--- config.mk ---
export PLATFORM = asap7
export DESIGN_NAME = qft_stage_sequencer
export DESIGN_NICKNAME = d
export VERILOG_FILES = /design/src/rtl/qft_stage_sequencer_pkg.sv /design/src/rtl/qft_stage_sequencer_state_reg.sv /design/src/rtl/qft_stage_sequencer.sv
export SDC_FILE = /design/constraint.sdc
export NUM_CORES = 1
export LEC_CHECK = 0
export BUFFER_PORTS_ARGS = -buffer_cell BUFx2_ASAP7_75t_R
export CORE_AREA = 2.5 2.5 32.8 33
export CORNER = TC
export DETAILED_ROUTE_END_ITERATION = 12
export DIE_AREA = 0 0 35.3 35.5
export GPL_TIMING_DRIVEN = 0
export SYNTH_ARGS = -nofsm -noshare
export SYNTH_HDL_FRONTEND = slang
export SYNTH_SLANG_ARGS = --single-unit
--- constraint.sdc ---
# times in ps, capacitances in fF
create_clock -name clk -period 230 [get_ports clk]
set_input_delay 46 -clock clk [delete_from_list [all_inputs] [get_ports clk]]
set_output_delay 46 -clock clk [all_outputs]
set_load 2 [all_outputs]
--- src/rtl/qft_stage_sequencer_pkg.sv ---
// Shared types and constants for the 3-qubit QFT stage sequencer.
// QFT_SKIP_SWAP_EN drops the final SWAP(q0,q2) stage (output left bit-reversed).
package qft_stage_sequencer_pkg;

  localparam int unsigned TOTAL_WIDTH = 16;

  localparam int unsigned QFT_NUM_AMPS = 8;
  localparam int unsigned STATE_W      = 2 * QFT_NUM_AMPS * TOTAL_WIDTH;

  localparam logic [2:0] STAGE_H_Q2       = 3'd0;
  localparam logic [2:0] STAGE_CP2_Q1Q2   = 3'd1;
  localparam logic [2:0] STAGE_CP4_Q0Q2   = 3'd2;
  localparam logic [2:0] STAGE_H_Q1       = 3'd3;
  localparam logic [2:0] STAGE_CP2_Q0Q1   = 3'd4;
  localparam logic [2:0] STAGE_H_Q0       = 3'd5;
  localparam logic [2:0] STAGE_SWAP_Q0Q2  = 3'd6;

`ifdef QFT_SKIP_SWAP_EN
  localparam int unsigned NUM_STAGES = 6;
`else
  localparam int unsigned NUM_STAGES = 7;
`endif

  typedef enum logic [1:0] {
    StIdle  = 2'd0,
    StIssue = 2'd1,
    StDone  = 2'd2
  } seq_state_e;

endpackage

--- src/rtl/qft_stage_sequencer_state_reg.sv ---
// 16-word complex state register, loadable from the input port or the gate network.
module qft_stage_sequencer_state_reg
  import qft_stage_sequencer_pkg::*;
(
  input  logic               clk,
  input  logic               rst,
  input  logic               load_in,
  input  logic               load_gate,
  input  logic [STATE_W-1:0] in_state,
  input  logic [STATE_W-1:0] gate_result,
  output logic [STATE_W-1:0] state_q
);

  always_ff @(posedge clk) begin
    if (rst) begin
      state_q <= '0;
    end else if (load_in) begin
      state_q <= in_state;
    end else if (load_gate) begin
      state_q <= gate_result;
    end
  end

endmodule

--- src/rtl/qft_stage_sequencer.sv ---
// Steps the QFT state vector through the fixed gate order via an external gate network.
// Stage count depends on QFT_SKIP_SWAP_EN (see package).
module qft_stage_sequencer
  import qft_stage_sequencer_pkg::*;
#(
  parameter int unsigned GATE_LATENCY = 0
) (
  input  logic               clk,
  input  logic               rst,
  input  logic               in_valid,
  output logic               in_ready,
  input  logic [STATE_W-1:0] in_state,
  output logic [2:0]         gate_sel,
  output logic               gate_valid,
  output logic [STATE_W-1:0] gate_state,
  input  logic [STATE_W-1:0] gate_result,
  output logic               out_valid,
  input  logic               out_ready,
  output logic [STATE_W-1:0] out_state,
  output logic               busy,
  output logic [2:0]         stage_idx
);

  localparam int unsigned CntW = (GATE_LATENCY > 0) ? $clog2(GATE_LATENCY + 1) : 1;
  localparam logic [CntW-1:0] LatLast   = CntW'(GATE_LATENCY);
  localparam logic [2:0]      LastStage = 3'(NUM_STAGES - 1);

  seq_state_e         st;
  logic [CntW-1:0]    cnt;
  logic [STATE_W-1:0] state_q;
  logic               load_in;
  logic               load_gate;

  assign load_in   = (st == StIdle) && in_valid;
  assign load_gate = (st == StIssue) && (cnt == LatLast);

  qft_stage_sequencer_state_reg u_state_reg (
    .clk        (clk),
    .rst        (rst),
    .load_in    (load_in),
    .load_gate  (load_gate),
    .in_state   (in_state),
    .gate_result(gate_result),
    .state_q    (state_q)
  );

  // The state register only changes on a gate capture, so both views stay stable per stage.
  assign gate_state = state_q;
  assign out_state  = state_q;

  always_ff @(posedge clk) begin
    if (rst) begin
      st         <= StIdle;
      cnt        <= '0;
      stage_idx  <= 3'd0;
      gate_sel   <= 3'd0;
      gate_valid <= 1'b0;
      out_valid  <= 1'b0;
      busy       <= 1'b0;
      in_ready   <= 1'b1;
    end else begin
      case (st)
        StIdle: begin
          if (in_valid) begin
            st         <= StIssue;
            cnt        <= '0;
            stage_idx  <= 3'd0;
            gate_sel   <= STAGE_H_Q2;
            gate_valid <= 1'b1;
            busy       <= 1'b1;
            in_ready   <= 1'b0;
          end
        end
        StIssue: begin
          if (cnt == LatLast) begin
            cnt <= '0;
            if (stage_idx == LastStage) begin
              st         <= StDone;
              gate_valid <= 1'b0;
              gate_sel   <= 3'd0;
              out_valid  <= 1'b1;
            end else begin
              stage_idx <= stage_idx + 3'd1;
              gate_sel  <= stage_idx + 3'd1;
            end
          end else begin
            cnt <= cnt + CntW'(1);
          end
        end
        StDone: begin
          if (out_ready) begin
            st        <= StIdle;
            out_valid <= 1'b0;
            busy      <= 1'b0;
            in_ready  <= 1'b1;
          end
        end
        default: st <= StIdle;
      endcase
    end
  end

endmodule

==> metrics.md <==
| Metric | Value |
|---|---|
| Area growth, synth to finish | 97.0% |
| Power Density | 11400 nW/um^2 |
| Final period util | 111% |
| Drt wl/cell | 3.68 um |
| M4 routed WL | 2.50 mm |
| Wl on M2 | around 4.1 mm |
| Register Area | between 70 and 80 um^2 |
| Final Hold Viols | 0 |
| Fillers | 3949 |
| Final Skew | 7.47 ps |
| Post-Syn Instances | 1742 |
| Fin worst setup slack | -26.3 ps |
| Total grt overflow | 0 |
| Worst path max stage delay | 61 ps |
| Critical Path Source Type | flip-flop |
| Fin. max-slew vios | 0 |
| Max Fclk | about 3900 MHz |
| Sequential fraction of the synthesis area | 38.7% |
| Clock-pin slew on the worst setup and hold paths | 17 ps |
| Initial core utilization | 22.1% |
| Final wirelength | about 14 mm |
| Worst Tran Pin Value | 79.6 ps |
| CTS buffer count | 17 |
| # clock sinks | approximately 270 |
| # setup viols final | 553 |
| Final worst path period need | 256 ps |
| Clk buf depth | 3 |
| Io pins | 1038 |
| Status | finished with violations |
| CP cell instances | BUFx3, AND2x6, BUFx12f, BUFx2, AO32x1, OA21x2 |
| P_sw | 1.36 mW |
| Synthesized area | 202 um^2 |
| Relative slew slack | 75.1% |
| Footprint of the multi-input gates | 83.1 um^2 |
| Pin count of the biggest net entering global routing | 24 |
| M3 wire length | 5.62 mm |
| Finished Layout Cells | 3706 |
| Clock root cell | BUFx8 |
| CP arrival | 336 ps |
| Violation count after the first detailed-route iteration | slightly above 500 |
| Int Pwr | about 3.2 mW |
| First-pass GRT wire length | around 17 mm |
| Clock Latency Late Sink | between 80 and 90 ps |
| Die Wd | 35.3 um |
| TritonCTS clock tree | built |
| WHS | around 7.7 ps |
| Peak supply drop | 5.06 mV |
| Nets | 3932 |
| Crit-path max FO | 10 |
| Placed cells | 3058 |
| Via density | 6.84 |
| Netlist cell types | 23 |
| Vias | 25400 |
| Die H | 35.5 um |
| Antenna viol nets, final | 0 |
| MaxCap Viol Count | 0 |
| Critical path type | flip-flop to flip-flop |
| CP required | a little over 300 ps |
| Combinational Power Share | 42.3% |
| Hold crit path type | input port to flip-flop |
| GRT Total Usage | a little under an eighth |
| Pre-antenna DRT Iters | 4 |
| Synthesized net count | between 2000 and 2500 |
| Leak | 484 nW |
| Total core area | between 900 and 1000 um^2 |
| Switching portion of total power | 29.9% |
| Port Buf Inserts | 1035 |
| Placed wire-length estimate | ~11 mm |
| Die area | about 1300 um^2 |
| # H-tree levels | 1 |
| Max stage delay cell, worst path | DFFHQNx1 |
| CP endpoint kind | flip-flop |
| Failing checks | setup timing |
| Clock power share | 23.6% |
| Drt drc | 0 |
| Reg power frac | between 30% and 40% |
| YS warnings | 1 |
| FP Rows | 112 |
| Ant diodes | 0 |
| Share of cells above drive strength 1 | 83.5% |
| Mapped Avg Cell Area | 0.116 um^2 |
| RSZ-0062 raised after global routing | yes |
| Vias in the first global route | roughly 22000 |
| Yosys reg bits | 268 |
| GPL Wtd Cong | 0.622 |
[what timing repair did]
action | 4_1_cts | 5_1_grt
hold buffers | 495 | 4
resized for setup | 416 | 1609
setup buffers | 17 | 81
pin swaps | 46 | 37
gates cloned | 25 | 4
endpoints found under the setup margin | 776 | 776
endpoints found under the hold margin | 260 | 4
[layout make-up]
| class | instances | area share, % |
|---|---|---|
| buffer | 398 | 10.6 |
| clock buffer | 23 | 1.46 |
| clock inverter | 5 | 0.183 |
| inverter | 269 | 3.90 |
| multi-input combinational | 806 | 20.9 |
| sequential | 268 | 19.7 |
| tap | 281 | 2.06 |
| timing repair buffer | 1656 | 41.2 |
[logic make-up (layout without fill, tap and decap cells)]
kind of cell           after synthesis  in the layout  synth area share [%]
buffers and inverters              669           2351                  20.6
AOI/OAI and AO/OA                  528            528                  28.6
DFF                                268            268                  38.7
and+or+nand+nor                    277            278                  12.1
[flip-flops by register name, summed over array words and instances, names as in the netlist]
signal,flops
out_valid,1
u_state_reg.state_q,256
gate_valid,1
stage_idx,3
st,2
busy,1
gate_sel,3
in_ready,1
[synth_stat cells (all sizes together)]
master / count / area share [%]
OR3: 2 / 0.087
NOR2: 5 / 0.22
AO21: 4 / 0.17
DFFHQN: 268 / 39
AND2: 259 / 11
OR4: 2 / 0.10
NAND2: 2 / 0.087
AND3: 5 / 0.22
OA211: 2 / 0.12
OAI22: 2 / 0.14
BUF: 400 / 15
AO32: 259 / 15
AOI21: 1 / 0.058
INV: 269 / 5.9
OR2: 2 / 0.087
OA21: 259 / 13
OAI21: 1 / 0.058
[routing by layer]
metal | up-vias | GRT usage, % | share of wire, %
M6 | 8 | 0.0537 | 0.095
M4 | 711 | 8.70 | 18
M1 | 8974 | - | -
M3 | 2797 | 20.9 | 41
M2 | 12800 | 21.8 | 30
M7 | - | 0 | 0.029
M5 | 22 | 6.52 | 10
[layout by cell type, fill, tap and decap left out, drive strengths merged]
cell type  netlist  final
AND2           259    260
AND3             5      5
AO21             4      4
AO32           259    259
AOI21            1      1
BUF            400   2077
CKINVDC          0      1
DFFHQN         268    268
INV            269    273
NAND2            2      2
NOR2             5      5
OA21           259    259
OA211            2      2
OAI21            1      1
OAI22            2      2
OR2              2      2
OR3              2      2
OR4              2      2
[worst max-delay path, delay by kind of cell, from the launching register on]
| kind | cells | cell delay [ps] |
|---|---|---|
| AO/OA/AOI/OAI | 2 | 64 |
| buffers and inverters | 3 | 85 |
| flip-flops | 1 | 61 |
| AND/OR/NAND/NOR | 1 | 31 |
[path summary, 6_finish.rpt]
path           startpoint                 endpoint  slack [ps]  depth (start not counted)
min reg2reg      in_ready                 in_ready          68                          2
max                 st[0]  u_state_reg.state_q[66]         -26                          6
min          in_state[83]  u_state_reg.state_q[83]           8                          3
max reg2reg         st[0]  u_state_reg.state_q[66]         -26                          6
[stage by stage]
stage / cell area [um^2] / power [mW] / setup slack [ps] / TNS (ps) / utilization [%]
4_1_cts: 345 / 4.13 / -32.6 / -13435 / 37.7
6_report: 397 / 4.55 / -26.3 / -7621 / 43.5
2_1_floorplan: 202 / 2.26 / 2.46 / 0 / -
5_1_grt: 397 / 4.66 / -32.1 / -14217 / 43.5
3_3_place_gp: 285 / 2.81 / -61.1 / -10863 / 31.2
3_5_place_dp: 285 / 2.81 / -64.3 / -11150 / 31.2
[power groups by stage]
| stage | logic, mW | registers [mW] | clock network (mW) |
|---|---|---|---|
| after floorplan | 0.683 | 1.58 | 0 |
| after global placement | 1.23 | 1.58 | 0 |
| after detailed placement | 1.23 | 1.58 | 0 |
| after CTS | 1.51 | 1.54 | 1.08 |
| after global routing | 1.98 | 1.55 | 1.12 |
| final | 1.92 | 1.55 | 1.07 |
(Power assumes the default switching activity.)
